===== src/rtl/dcache_pkg.sv =====
// Shared field widths and FSM state type for the 2-way data-cache controller.
package dcache_pkg;

   localparam int ADDR_W    = 32;
   localparam int LINE_W    = 256;
   localparam int TAG_W     = 25;
   localparam int WORD_W    = 32;
   localparam int OFS_W     = 5;
   localparam int IDX_W     = 4;
   localparam int ATAG_W    = 23;
   localparam int WSEL_W    = 3;
   localparam int VALID_BIT = 24;
   localparam int DIRTY_BIT = 23;

   typedef enum logic [2:0] {
      IDLE,
      MISS,
      WRITEBACK,
      READMISS,
      READMISSOK
   } state_e;

endpackage


===== src/rtl/dcache_controller_if.sv =====
// CPU, cache-SRAM and off-chip memory signals of the data-cache controller.
// master = controller side, slave = CPU/SRAM/memory side.
interface dcache_controller_if;
   import dcache_pkg::*;

   logic [ADDR_W-1:0] cpu_addr_i;
   logic [WORD_W-1:0] cpu_data_i;
   logic              cpu_MemRead_i;
   logic              cpu_MemWrite_i;
   logic [WORD_W-1:0] cpu_data_o;
   logic              cpu_stall_o;

   logic [IDX_W-1:0]  sram_addr_o;
   logic [TAG_W-1:0]  sram_tag_o;
   logic [LINE_W-1:0] sram_data_o;
   logic              sram_enable_o;
   logic              sram_write_o;
   logic [TAG_W-1:0]  sram_tag_i;
   logic [LINE_W-1:0] sram_data_i;
   logic              sram_hit_i;

   logic [ADDR_W-1:0] mem_addr_o;
   logic [LINE_W-1:0] mem_data_o;
   logic              mem_enable_o;
   logic              mem_write_o;
   logic [LINE_W-1:0] mem_data_i;
   logic              mem_ack_i;

   modport master (
      input  cpu_addr_i, cpu_data_i, cpu_MemRead_i, cpu_MemWrite_i,
      output cpu_data_o, cpu_stall_o,
      output sram_addr_o, sram_tag_o, sram_data_o, sram_enable_o, sram_write_o,
      input  sram_tag_i, sram_data_i, sram_hit_i,
      output mem_addr_o, mem_data_o, mem_enable_o, mem_write_o,
      input  mem_data_i, mem_ack_i
   );

   modport slave (
      output cpu_addr_i, cpu_data_i, cpu_MemRead_i, cpu_MemWrite_i,
      input  cpu_data_o, cpu_stall_o,
      input  sram_addr_o, sram_tag_o, sram_data_o, sram_enable_o, sram_write_o,
      output sram_tag_i, sram_data_i, sram_hit_i,
      input  mem_addr_o, mem_data_o, mem_enable_o, mem_write_o,
      output mem_data_i, mem_ack_i
   );

endinterface


===== src/rtl/dcache_word_sel.sv =====
// Extracts one 32-bit word from a 256-bit cache line and builds the line
// with that word replaced by store data.
module dcache_word_sel
   import dcache_pkg::*;
(
   input  logic [LINE_W-1:0] line,
   input  logic [WSEL_W-1:0] sel,
   input  logic [WORD_W-1:0] wdata,
   output logic [WORD_W-1:0] word,
   output logic [LINE_W-1:0] merged
);

   logic [7:0] bit_ofs;

   always_comb begin
      bit_ofs = {sel, 5'b0};
      word    = line[bit_ofs +: WORD_W];
      merged  = line;
      merged[bit_ofs +: WORD_W] = wdata;
   end

endmodule


===== src/rtl/dcache_controller.sv =====
// Data-cache miss/hit controller between the CPU MEM stage and data memory.
// Build option DCACHE_STAT_EN adds saturating hit/miss counters on hit_cnt_o/miss_cnt_o.
//
// state      | meaning
// IDLE       | serve hits combinationally, detect misses
// MISS       | inspect LRU victim, latch it if valid and dirty
// WRITEBACK  | write latched dirty victim line to memory
// READMISS   | read requested line, fill SRAM on ack
// READMISSOK | one cycle for the SRAM fill to settle
module dcache_controller
   import dcache_pkg::*;
(
   input  logic                clk_i,
   input  logic                rst_i,
   dcache_controller_if.master bus
`ifdef DCACHE_STAT_EN
   ,
   output logic [31:0]         hit_cnt_o,
   output logic [31:0]         miss_cnt_o
`endif
);

   state_e state_q, state_d;

   logic [ADDR_W-1:0] wb_addr_q;
   logic [LINE_W-1:0] wb_data_q;

   logic              req;
   logic              is_wr;
   logic              victim_dirty;
   logic [IDX_W-1:0]  idx;
   logic [ATAG_W-1:0] atag;
   logic [WSEL_W-1:0] wsel;
   logic [WORD_W-1:0] rd_word;
   logic [LINE_W-1:0] merged_line;
   logic              unused_byte_ofs;

   assign req             = bus.cpu_MemRead_i | bus.cpu_MemWrite_i;
   assign is_wr           = bus.cpu_MemWrite_i;
   assign idx             = bus.cpu_addr_i[OFS_W+IDX_W-1:OFS_W];
   assign atag            = bus.cpu_addr_i[ADDR_W-1:OFS_W+IDX_W];
   assign wsel            = bus.cpu_addr_i[OFS_W-1:2];
   assign victim_dirty    = bus.sram_tag_i[VALID_BIT] & bus.sram_tag_i[DIRTY_BIT];
   assign bus.sram_addr_o = idx;
   assign unused_byte_ofs = ^bus.cpu_addr_i[1:0];

   dcache_word_sel u_word_sel (
      .line   (bus.sram_data_i),
      .sel    (wsel),
      .wdata  (bus.cpu_data_i),
      .word   (rd_word),
      .merged (merged_line)
   );

   always_ff @(posedge clk_i or negedge rst_i) begin
      if (!rst_i) begin
         state_q   <= IDLE;
         wb_addr_q <= '0;
         wb_data_q <= '0;
      end else begin
         state_q <= state_d;
         if (state_q == MISS && victim_dirty) begin
            wb_addr_q <= {bus.sram_tag_i[ATAG_W-1:0], idx, {OFS_W{1'b0}}};
            wb_data_q <= bus.sram_data_i;
         end
      end
   end

   always_comb begin
      state_d           = state_q;
      bus.cpu_data_o    = '0;
      bus.sram_write_o  = 1'b0;
      bus.sram_tag_o    = '0;
      bus.sram_data_o   = '0;
      bus.mem_enable_o  = 1'b0;
      bus.mem_write_o   = 1'b0;
      bus.mem_addr_o    = '0;
      bus.mem_data_o    = '0;

      case (state_q)
         IDLE: begin
            if (req && bus.sram_hit_i) begin
               if (is_wr) begin
                  bus.sram_write_o = 1'b1;
                  bus.sram_data_o  = merged_line;
                  bus.sram_tag_o   = {1'b1, 1'b1, atag};
               end else begin
                  bus.cpu_data_o = rd_word;
               end
            end else if (req) begin
               state_d = MISS;
            end
         end
         MISS: begin
            state_d = victim_dirty ? WRITEBACK : READMISS;
         end
         WRITEBACK: begin
            bus.mem_enable_o = 1'b1;
            bus.mem_write_o  = 1'b1;
            bus.mem_addr_o   = wb_addr_q;
            bus.mem_data_o   = wb_data_q;
            if (bus.mem_ack_i) state_d = READMISS;
         end
         READMISS: begin
            bus.mem_enable_o = 1'b1;
            bus.mem_addr_o   = {bus.cpu_addr_i[ADDR_W-1:OFS_W], {OFS_W{1'b0}}};
            if (bus.mem_ack_i) begin
               bus.sram_write_o = 1'b1;
               bus.sram_data_o  = bus.mem_data_i;
               bus.sram_tag_o   = {1'b1, 1'b0, atag};
               state_d          = READMISSOK;
            end
         end
         READMISSOK: begin
            state_d = IDLE;
         end
         default: begin
            state_d = IDLE;
         end
      endcase

      bus.sram_enable_o = req | (state_q != IDLE);
      bus.cpu_stall_o   = (req & ~bus.sram_hit_i & (state_q == IDLE)) | (state_q != IDLE);

      // Request-driven outputs would otherwise follow the CPU while reset is held.
      if (!rst_i) begin
         bus.cpu_data_o    = '0;
         bus.cpu_stall_o   = 1'b0;
         bus.sram_enable_o = 1'b0;
         bus.sram_write_o  = 1'b0;
         bus.sram_tag_o    = '0;
         bus.sram_data_o   = '0;
         bus.mem_enable_o  = 1'b0;
         bus.mem_write_o   = 1'b0;
         bus.mem_addr_o    = '0;
         bus.mem_data_o    = '0;
      end
   end

`ifdef DCACHE_STAT_EN
   logic hit_evt;
   logic miss_evt;

   assign hit_evt  = (state_q == IDLE) & req & bus.sram_hit_i;
   assign miss_evt = (state_q == IDLE) & req & ~bus.sram_hit_i;

   always_ff @(posedge clk_i or negedge rst_i) begin
      if (!rst_i) begin
         hit_cnt_o  <= '0;
         miss_cnt_o <= '0;
      end else begin
         if (hit_evt && (hit_cnt_o != '1)) hit_cnt_o <= hit_cnt_o + 32'd1;
         if (miss_evt && (miss_cnt_o != '1)) miss_cnt_o <= miss_cnt_o + 32'd1;
      end
   end
`endif

endmodule

===== src/flat_wrapper.sv =====
// flat-port wrapper written by rule: the top's interface ports become plain ports
module dcache_controller_flat import dcache_pkg::*;
  (clk_i, rst_i, bus_cpu_addr_i, bus_cpu_data_i, bus_cpu_MemRead_i, bus_cpu_MemWrite_i, bus_cpu_data_o, bus_cpu_stall_o, bus_sram_addr_o, bus_sram_tag_o, bus_sram_data_o, bus_sram_enable_o, bus_sram_write_o, bus_sram_tag_i, bus_sram_data_i, bus_sram_hit_i, bus_mem_addr_o, bus_mem_data_o, bus_mem_enable_o, bus_mem_write_o, bus_mem_data_i, bus_mem_ack_i);
  dcache_controller_if bus_i ();
  input  logic clk_i;
  input  logic rst_i;
  input wire logic [$bits(bus_i.cpu_addr_i)-1:0] bus_cpu_addr_i;
  input wire logic [$bits(bus_i.cpu_data_i)-1:0] bus_cpu_data_i;
  input wire logic [$bits(bus_i.cpu_MemRead_i)-1:0] bus_cpu_MemRead_i;
  input wire logic [$bits(bus_i.cpu_MemWrite_i)-1:0] bus_cpu_MemWrite_i;
  output wire logic [$bits(bus_i.cpu_data_o)-1:0] bus_cpu_data_o;
  output wire logic [$bits(bus_i.cpu_stall_o)-1:0] bus_cpu_stall_o;
  output wire logic [$bits(bus_i.sram_addr_o)-1:0] bus_sram_addr_o;
  output wire logic [$bits(bus_i.sram_tag_o)-1:0] bus_sram_tag_o;
  output wire logic [$bits(bus_i.sram_data_o)-1:0] bus_sram_data_o;
  output wire logic [$bits(bus_i.sram_enable_o)-1:0] bus_sram_enable_o;
  output wire logic [$bits(bus_i.sram_write_o)-1:0] bus_sram_write_o;
  input wire logic [$bits(bus_i.sram_tag_i)-1:0] bus_sram_tag_i;
  input wire logic [$bits(bus_i.sram_data_i)-1:0] bus_sram_data_i;
  input wire logic [$bits(bus_i.sram_hit_i)-1:0] bus_sram_hit_i;
  output wire logic [$bits(bus_i.mem_addr_o)-1:0] bus_mem_addr_o;
  output wire logic [$bits(bus_i.mem_data_o)-1:0] bus_mem_data_o;
  output wire logic [$bits(bus_i.mem_enable_o)-1:0] bus_mem_enable_o;
  output wire logic [$bits(bus_i.mem_write_o)-1:0] bus_mem_write_o;
  input wire logic [$bits(bus_i.mem_data_i)-1:0] bus_mem_data_i;
  input wire logic [$bits(bus_i.mem_ack_i)-1:0] bus_mem_ack_i;
  assign bus_i.cpu_addr_i = bus_cpu_addr_i;
  assign bus_i.cpu_data_i = bus_cpu_data_i;
  assign bus_i.cpu_MemRead_i = bus_cpu_MemRead_i;
  assign bus_i.cpu_MemWrite_i = bus_cpu_MemWrite_i;
  assign bus_cpu_data_o = bus_i.cpu_data_o;
  assign bus_cpu_stall_o = bus_i.cpu_stall_o;
  assign bus_sram_addr_o = bus_i.sram_addr_o;
  assign bus_sram_tag_o = bus_i.sram_tag_o;
  assign bus_sram_data_o = bus_i.sram_data_o;
  assign bus_sram_enable_o = bus_i.sram_enable_o;
  assign bus_sram_write_o = bus_i.sram_write_o;
  assign bus_i.sram_tag_i = bus_sram_tag_i;
  assign bus_i.sram_data_i = bus_sram_data_i;
  assign bus_i.sram_hit_i = bus_sram_hit_i;
  assign bus_mem_addr_o = bus_i.mem_addr_o;
  assign bus_mem_data_o = bus_i.mem_data_o;
  assign bus_mem_enable_o = bus_i.mem_enable_o;
  assign bus_mem_write_o = bus_i.mem_write_o;
  assign bus_i.mem_data_i = bus_mem_data_i;
  assign bus_i.mem_ack_i = bus_mem_ack_i;
  dcache_controller u_core (.clk_i(clk_i), .rst_i(rst_i), .bus(bus_i));
endmodule

===== config.mk =====
export PLATFORM = asap7
export DESIGN_NAME = dcache_controller_flat
export DESIGN_NICKNAME = d
export VERILOG_FILES = /design/src/rtl/dcache_pkg.sv /design/src/rtl/dcache_controller_if.sv /design/src/rtl/dcache_word_sel.sv /design/src/rtl/dcache_controller.sv /design/src/flat_wrapper.sv
export SDC_FILE = /design/constraint.sdc
export NUM_CORES = 1
export LEC_CHECK = 0
export ABC_AREA = 0
export BUFFER_PORTS_ARGS = -buffer_cell BUFx2_ASAP7_75t_R
export CELL_PAD_IN_SITES_DETAIL_PLACEMENT = 1
export CELL_PAD_IN_SITES_GLOBAL_PLACEMENT = 1
export CORE_AREA = 1 1 41.1 41.3
export CORNER = BC
export DETAILED_ROUTE_END_ITERATION = 10
export DIE_AREA = 0 0 42.1 42.3
export PLACE_DENSITY = 0.69
export SLEW_MARGIN = 0
export SYNTH_ARGS = -nofsm -noshare
export SYNTH_HDL_FRONTEND = slang
export SYNTH_HIERARCHICAL = 1
export SYNTH_MINIMUM_KEEP_SIZE = 0
export SYNTH_SLANG_ARGS = --single-unit

===== constraint.sdc =====
# times in ps, capacitances in fF
create_clock -name clk_i -period 185 [get_ports clk_i]
set_input_delay 9.25 -clock clk_i [delete_from_list [all_inputs] [get_ports clk_i]]
set_output_delay 9.25 -clock clk_i [all_outputs]
set_load 0.5 [all_outputs]

==> impl_metrics.py, run 1 <==
metrics = {
    "status": {
        "status": "finished with violations",
        "violations": "negative setup slack",
    },
    "routing": {
        "drt_iter0_drc": 1391,
        "wl_um": 30300,
        "drc": 0,
        "ant_nets": 0,
        "wl_m4_um": 5080,
        "num_vias": 48600,
        "dr.pass1.iters": 4,
        "wl_m2_um": 9200,
        "wl_m3_um": 13100,
        "routed_via_density": 8.14,
        "avgRoutedWirePerCell_um": 5.08,
    },
    "floorplanning": {
        "rows": 148,
        "fp.dieW_um": 42.1,
        "core_area_um2": 1600,
        "pin_count": 1217,
        "die_area_um2": 1780,
        "start_util_pct": 21.7,
        "fp.dieH_um": 42.3,
    },
    "yosys": {
        "ys_warn_count": 34,
        "synthAdderAreaFrac_pct": 0,
        "synthesis.area_um2": 348,
        "synth_comb_area_leader": "compound AO/OA/AOI/OAI gates",
        "synth-compound-area-share_pct": 28.8,
        "synth_cell_types": 32,
        "yosys.area_share.simple_pct": 27.6,
        "yosysSeqAreaShare_pct": 31.2,
        "synth-seq-cells": 286,
        "synth.avg_cell_area_um2": 0.117,
        "synthXorXnorAreaFrac_pct": 0.0461,
        "synthesis.instances": 2982,
    },
    "finish": {
        "final_cells": 5970,
        "final_common_cell": "BUFx2",
        "post-route-util_pct": 35.2,
        "diodes": 0,
        "fin_nets": 6195,
        "drive_gt1_share_pct": 62.1,
        "synthToLayoutAreaGrowth_pct": 62.3,
        "final_cell_mix": "2344 x BUFx2, 603 x AO21x1, 540 x AND2x2, 289 x AND4x1, 288 x INVx1",
    },
    "clock_tree": {
        "clkTransAtPathRegs_ps": 15,
        "ctsRootBufferMaster": "BUFx8",
        "htreeDepth": 1,
        "cts_buffer_depth": 3,
        "numCtsBuffers": 19,
        "tritoncts": "done",
        "clock_latency_ps": 76,
        "cts.sinks": 286,
    },
    "worst_setup_path": {
        "worstSetupEndpoint": "bus_cpu_data_o[11]",
        "worstPathRequired_ps": 176,
        "worst_setup_path_end_kind": "output port",
        "startpoint": "u_core/state_q[0]",
        "arrival_ps": 289,
        "r2r_slack_ps": -55,
        "r2r_end": "u_core/wb_data_q[4]",
        "r2r_cells": 7,
        "critPathMaxFanout": 16,
        "criticalPathCategory": "reg2out",
        "crit_path_start_kind": "register",
        "r2r_start": "u_core/state_q[2]",
    },
    "sta": {
        "fin_ws_ps": -114,
        "skew_ps": 7.76,
        "post-route-period-util_pct": 161,
        "fin_crit_ps": 299,
        "setup_viol": 884,
        "hold_violations": 0,
        "fmax_mhz": 3350,
        "worst_slew_pin_slew_ps": 153,
        "setup_tns_ps": -68572,
        "slew_headroom_pct": 52.1,
        "final-max-slew-violation-count": 0,
        "rsz0062_at_grt": "true",
    },
    "worst_hold_path": {
        "hp-class": "in2reg",
    },
    "power": {
        "power_switching_mw": 5.93,
        "clkPwrFrac_pct": 13.4,
        "switching_share_pct": 39.5,
        "ir_worst_vdd_mv": 9.74,
        "power_frac_seq_pct": 27.5,
        "powerDensity_nw_per_um2": 26600,
        "p_leak_nw": 349,
        "p_int_mw": 9.08,
        "combPwrFrac_pct": 59.1,
    },
    "placement": {
        "dp_hpwl_um": 22900,
        "placed_cells": 4735,
        "place_congestion": 0.670,
        "port_buffers": 1209,
    },
    "flow_run": {
        "timing.max_cap.violations": 0,
    },
    "global_routing": {
        "globalRouteOverflowTotal": 0,
        "grt_pass1_vias": 41300,
        "grt_pass1_wl_um": 36900,
        "globalRouteTotalUtil_pct": 18.9,
        "grt_max_degree": 82,
    },
}
[per-stage QoR]
stage	cell area, um^2	hold slack (ps)	power [mW]	setup slack (ps)
floorplan	361	-7.65	9.00	-5.18
global placement	459	33.7	11.6	-31.6
detailed placement	459	33.7	11.7	-34.8
CTS	538	-31.6	14.2	-111
global route	564	-0.526	15.2	-116
finish	564	2.24	15.0	-114
[area by class of cell]
class / instances / area (um^2)
flip-flops and latches: 286 / 108
clock buffers: 26 / 6.68
multi-input cells: 2034 / 200
well taps: 371 / 10.8
inverters: 292 / 12.9
tie cells: 291 / 12.7
clock inverters: 6 / 0.977
fillers: 10400 / 1040
repair buffers: 2664 / 212
[cells in the mapped netlist]
library cell / number / area (um^2)
AO21x1: 603 / 52.8
AND2x2: 601 / 52.6
BUFx2: 310 / 22.6
AND4x1: 292 / 29.8
INVx1: 290 / 12.7
DFFASRHQNx1: 286 / 108
AO32x1: 252 / 29.4
AND3x1: 95 / 8.31
OR2x2: 35 / 3.06
BUFx6f: 34 / 4.96
OA211x2: 34 / 3.97
OA21x2: 32 / 3.27
OA222x2: 32 / 5.60
OA22x2: 32 / 4.67
BUFx3: 20 / 1.75
AND5x1: 6 / 0.700
OR3x1: 6 / 0.525
NAND2x1: 4 / 0.350
NOR2x1: 3 / 0.262
BUFx12f: 2 / 0.525
BUFx4f: 2 / 0.233
AO31x2: 1 / 0.233
AOI21x1: 1 / 0.117
INVx2: 1 / 0.0583
INVx4: 1 / 0.0875
NAND2x2: 1 / 0.146
NAND3x1: 1 / 0.160
NOR2x2: 1 / 0.146
OAI21x1: 1 / 0.117
TIEHIx1: 1 / 0.0437
TIELOx1: 1 / 0.0437
XNOR2x2: 1 / 0.160
[layer usage]
| metal | vias up | GRT usage (%) | part of all wire, % |
|---|---|---|---|
| M7 | - | 0.142 | 0.22 |
| M1 | 15600 | - | - |
| M5 | 34 | 10.5 | 9.3 |
| M4 | 1308 | 11.7 | 17 |
| M2 | 25800 | 36.7 | 30 |
| M3 | 5860 | 34.6 | 43 |
| M6 | 24 | 0.192 | 0.15 |
[how the worst min path moves through the flow]
stage	from	end	slack, ps	depth (start not counted)
detailed placement	bus_sram_tag_i[10]	u_core/wb_addr_q[19]	34	3
global route	bus_sram_data_i[5]	u_core/wb_data_q[5]	-0.5	6
floorplan	rst_i	u_core/state_q[0]	-8	0
finish	bus_sram_data_i[1]	u_core/wb_data_q[1]	2	6
global placement	bus_sram_tag_i[21]	u_core/wb_addr_q[30]	34	3
CTS	bus_cpu_MemRead_i	u_core/state_q[0]	-32	5
[what timing repair did]
action / 4_1_cts / 5_1_grt
gates cloned: 1 / 13
setup endpoints to repair: 884 / 885
gates resized for setup: 42 / 132
hold endpoints to repair: 415 / 161
hold buffers: 956 / 224
setup buffers: 1 / 8
pin swaps: 7 / 48
[registers in the layout, indices dropped and copies added (netlist names)]
name / cells
u_core/wb_data_q: 256
u_core/wb_addr_q: 27
u_core/state_q: 3
[power by group through the flow]
stage | logic (mW) | clock network [mW] | registers (mW)
after global placement | 7.48 | 0 | 4.14
after detailed placement | 7.51 | 0 | 4.16
final | 8.87 | 2.01 | 4.12
after CTS | 8.06 | 2.00 | 4.10
after floorplan | 4.88 | 0 | 4.11
after global routing | 9.03 | 2.06 | 4.15
[cells by family (layout without fill, tap and decap cells)]
family / after synthesis / after routing
xor gates and xnor gates: 1 / 1
other: 2 / 291
DFF: 286 / 286
AOI/OAI and AO/OA: 988 / 988
buffers and inverters: 660 / 2988
and+or+nand+nor: 1045 / 1045
[critical path, cell delays in order (launching register included)]
cell and delay, ps:
DFFASRHQNx1 44, AND3x1 23, BUFx3 14, AND5x1 47, BUFx10 27, AND2x4 20
BUFx2 13
Note: power is estimated with default switching activity, not from simulation.
==> inputs of run 2 (changes only) <==
--- a/config.mk
+++ b/config.mk
@@ -6,14 +6,14 @@
 export NUM_CORES = 1
 export LEC_CHECK = 0
 export ABC_AREA = 0
-export BUFFER_PORTS_ARGS = -buffer_cell BUFx2_ASAP7_75t_R
+export BUFFER_PORTS_ARGS = -buffer_cell BUFx4_ASAP7_75t_R
 export CELL_PAD_IN_SITES_DETAIL_PLACEMENT = 1
 export CELL_PAD_IN_SITES_GLOBAL_PLACEMENT = 1
-export CORE_AREA = 1 1 41.1 41.3
+export CORE_AREA = 1 1 40.8 41
 export CORNER = BC
 export DETAILED_ROUTE_END_ITERATION = 10
-export DIE_AREA = 0 0 42.1 42.3
-export PLACE_DENSITY = 0.69
+export DIE_AREA = 0 0 41.8 42
+export PLACE_DENSITY = 0.68
 export SLEW_MARGIN = 0
 export SYNTH_ARGS = -nofsm -noshare
 export SYNTH_HDL_FRONTEND = slang
==> constraint.sdc (replaced) <==
# times in ps, capacitances in fF
create_clock -name clk_i -period 370 [get_ports clk_i]
set_input_delay 18.5 -clock clk_i [delete_from_list [all_inputs] [get_ports clk_i]]
set_output_delay 18.5 -clock clk_i [all_outputs]
set_load 0.5 [all_outputs]
==> impl_metrics.py, run 2 (synthesized netlist as in run 1, its figures left out) <==
metrics = {
    "sta": {
        "holdWs_ps": 4.53,
        "fmax_mhz": 2740,
        "post-route-period-util_pct": 98.5,
        "fin_ws_ps": 5.42,
        "fin_crit_ps": 365,
        "worst_slew_pin_slew_ps": 314,
        "setup_tns_ps": 0,
        "setup_viol": 0,
        "slew_headroom_pct": 2.02,
        "rsz0062_at_grt": "true",
        "hold_violations": 0,
        "final-max-slew-violation-count": 0,
        "skew_ps": 11.2,
    },
    "placement": {
        "dp_slack_ps": 81.5,
        "port_buffers": 1209,
        "dpl_cell_area_um2": 476,
        "place_congestion": 0.636,
        "placed_cells": 4582,
        "dp_hpwl_um": 21100,
    },
    "routing": {
        "num_vias": 45100,
        "drt_iter0_drc": 1432,
        "avgRoutedWirePerCell_um": 4.85,
        "ant_nets": 0,
        "dr.pass1.iters": 5,
        "routed_via_density": 7.98,
        "drc": 0,
        "wl_um": 27400,
    },
    "global_routing": {
        "grt_pass1_vias": 39600,
        "grt_pass1_wl_um": 34500,
        "grt_max_degree": 110,
        "globalRouteTotalUtil_pct": 17.7,
        "globalRouteOverflowTotal": 0,
    },
    "finish": {
        "fin_nets": 5875,
        "largest-register": "u_core/wb_data_q",
        "final_area_um2": 558,
        "diodes": 0,
        "largest_register_ffs": 256,
        "drive_gt1_share_pct": 59.8,
        "final_cell_mix": "1208 x BUFx4, 1033 x BUFx2, 603 x AO21x1, 601 x AND2x2, 289 x AND4x1",
        "synthToLayoutAreaGrowth_pct": 60.4,
        "largestRegisters": "u_core/wb_data_q: 256 flops, u_core/wb_addr_q: 27 flops, u_core/state_q: 3 flops",
        "final_common_cell": "BUFx4",
        "final_cells": 5647,
    },
    "floorplanning": {
        "die_area_um2": 1760,
        "rows": 147,
        "fp.dieW_um": 41.8,
        "pin_count": 1217,
        "core_area_um2": 1580,
        "start_util_pct": 22.0,
        "fp.dieH_um": 42,
    },
    "power": {
        "power_frac_seq_pct": 27.5,
        "powerDensity_nw_per_um2": 13400,
        "switching_share_pct": 37.5,
        "clkPwrFrac_pct": 12.6,
        "p_int_mw": 4.69,
        "p_leak_nw": 353,
        "ir_worst_vdd_mv": 4.81,
        "power_switching_mw": 2.82,
        "combPwrFrac_pct": 59.9,
    },
    "clock_tree": {
        "ctsRootBufferMaster": "BUFx8",
        "cts.sinks": 286,
        "htreeDepth": 1,
        "numCtsBuffers": 18,
        "clock_latency_ps": 76,
        "tritoncts": "done",
        "clkTransAtPathRegs_ps": 17,
        "cts_buffer_depth": 3,
    },
    "worst_hold_path": {
        "hp-class": "in2reg",
    },
    "status": {
        "status": "finished, final reports clean",
    },
    "worst_setup_path": {
        "cpMaxStageDelayCell": "DFFASRHQNx1",
        "critPathMaxFanout": 29,
        "cpMostUsedCell": "BUFx3",
        "arrival_ps": 346,
        "worst_setup_path_end_kind": "output port",
        "worstPathCellList": "BUFx3 > INVx3 > AND4x2 > BUFx3 > BUFx3 > AO32x1 > BUFx4",
        "worstPathRequired_ps": 352,
        "crit_path_start_kind": "register",
        "critPathMaxStageDelay_ps": 48,
        "criticalPathCategory": "reg2out",
    },
    "flow_run": {
        "timing.max_cap.violations": 0,
    },
}
==> run 2: timing repair <==
item                                   CTS  global route
setup endpoints to repair              252             4
endpoints found under the hold margin  463            39
setup buffers                            4             0
gates resized for setup                  1             0
hold buffers                           925           104
==> run 2: metrics by stage <==
stage / total power, mW / util, %
floorplan: 4.50 / -
global placement: 5.82 / 30.1
detailed placement: 5.84 / 30.1
CTS: 7.37 / 34.9
global route: 7.68 / 35.4
finish: 7.50 / 35.4
==> run 2: critical path, delay by kind of cell, from the launching register on <==
family                 cells  cell delay, ps
AND/OR/NAND/NOR            1              34
AO/OA/AOI/OAI              1              24
buffers and inverters      5             123
flip-flops                 1              48
==> run 2: layout make-up <==
type	instances	area (um^2)
tie cells	291	12.7
clock inverters	7	0.554
clock buffers	24	6.12
repair buffers	2345	210
flip-flops and latches	286	108
well taps	368	10.7
inverters	292	12.9
multi-input cells	2034	197
fillers	10100	1020
==> run 2: layer usage <==
metal	routed length [um]	share of wire (%)	GRT usage, %	up-vias
M3	11900	43	32.5	4773
M7	0	0	0.0126	-
M2	8540	31	33.6	24400
M5	2520	9.2	9.85	12
M4	4470	16	12.0	972
M6	26	0.095	0.119	0
M1	-	-	-	14900
==> run 2: worst paths after layout <==
check	start	end	slack (ps)	depth (start not counted)
setup / recovery	u_core/state_q[0]	bus_sram_data_o[202]	5	7
hold / removal	bus_sram_data_i[237]	u_core/wb_data_q[237]	5	5
setup reg to reg	u_core/state_q[0]	u_core/wb_data_q[88]	46	8
hold reg to reg	u_core/wb_data_q[73]	u_core/wb_data_q[73]	48	2
max in group asynchronous	rst_i	u_core/wb_data_q[153]	240	4
min in group asynchronous	rst_i	u_core/wb_data_q[107]	15	4
==> run 2: power by group through the flow <==
stage / Clock [mW] / Combinational, mW / Sequential, mW
after global routing: 0.980 / 4.62 / 2.08
after detailed placement: 0 / 3.75 / 2.09
final: 0.943 / 4.50 / 2.06
after CTS: 0.947 / 4.37 / 2.06
after floorplan: 0 / 2.44 / 2.06
after global placement: 0 / 3.74 / 2.08
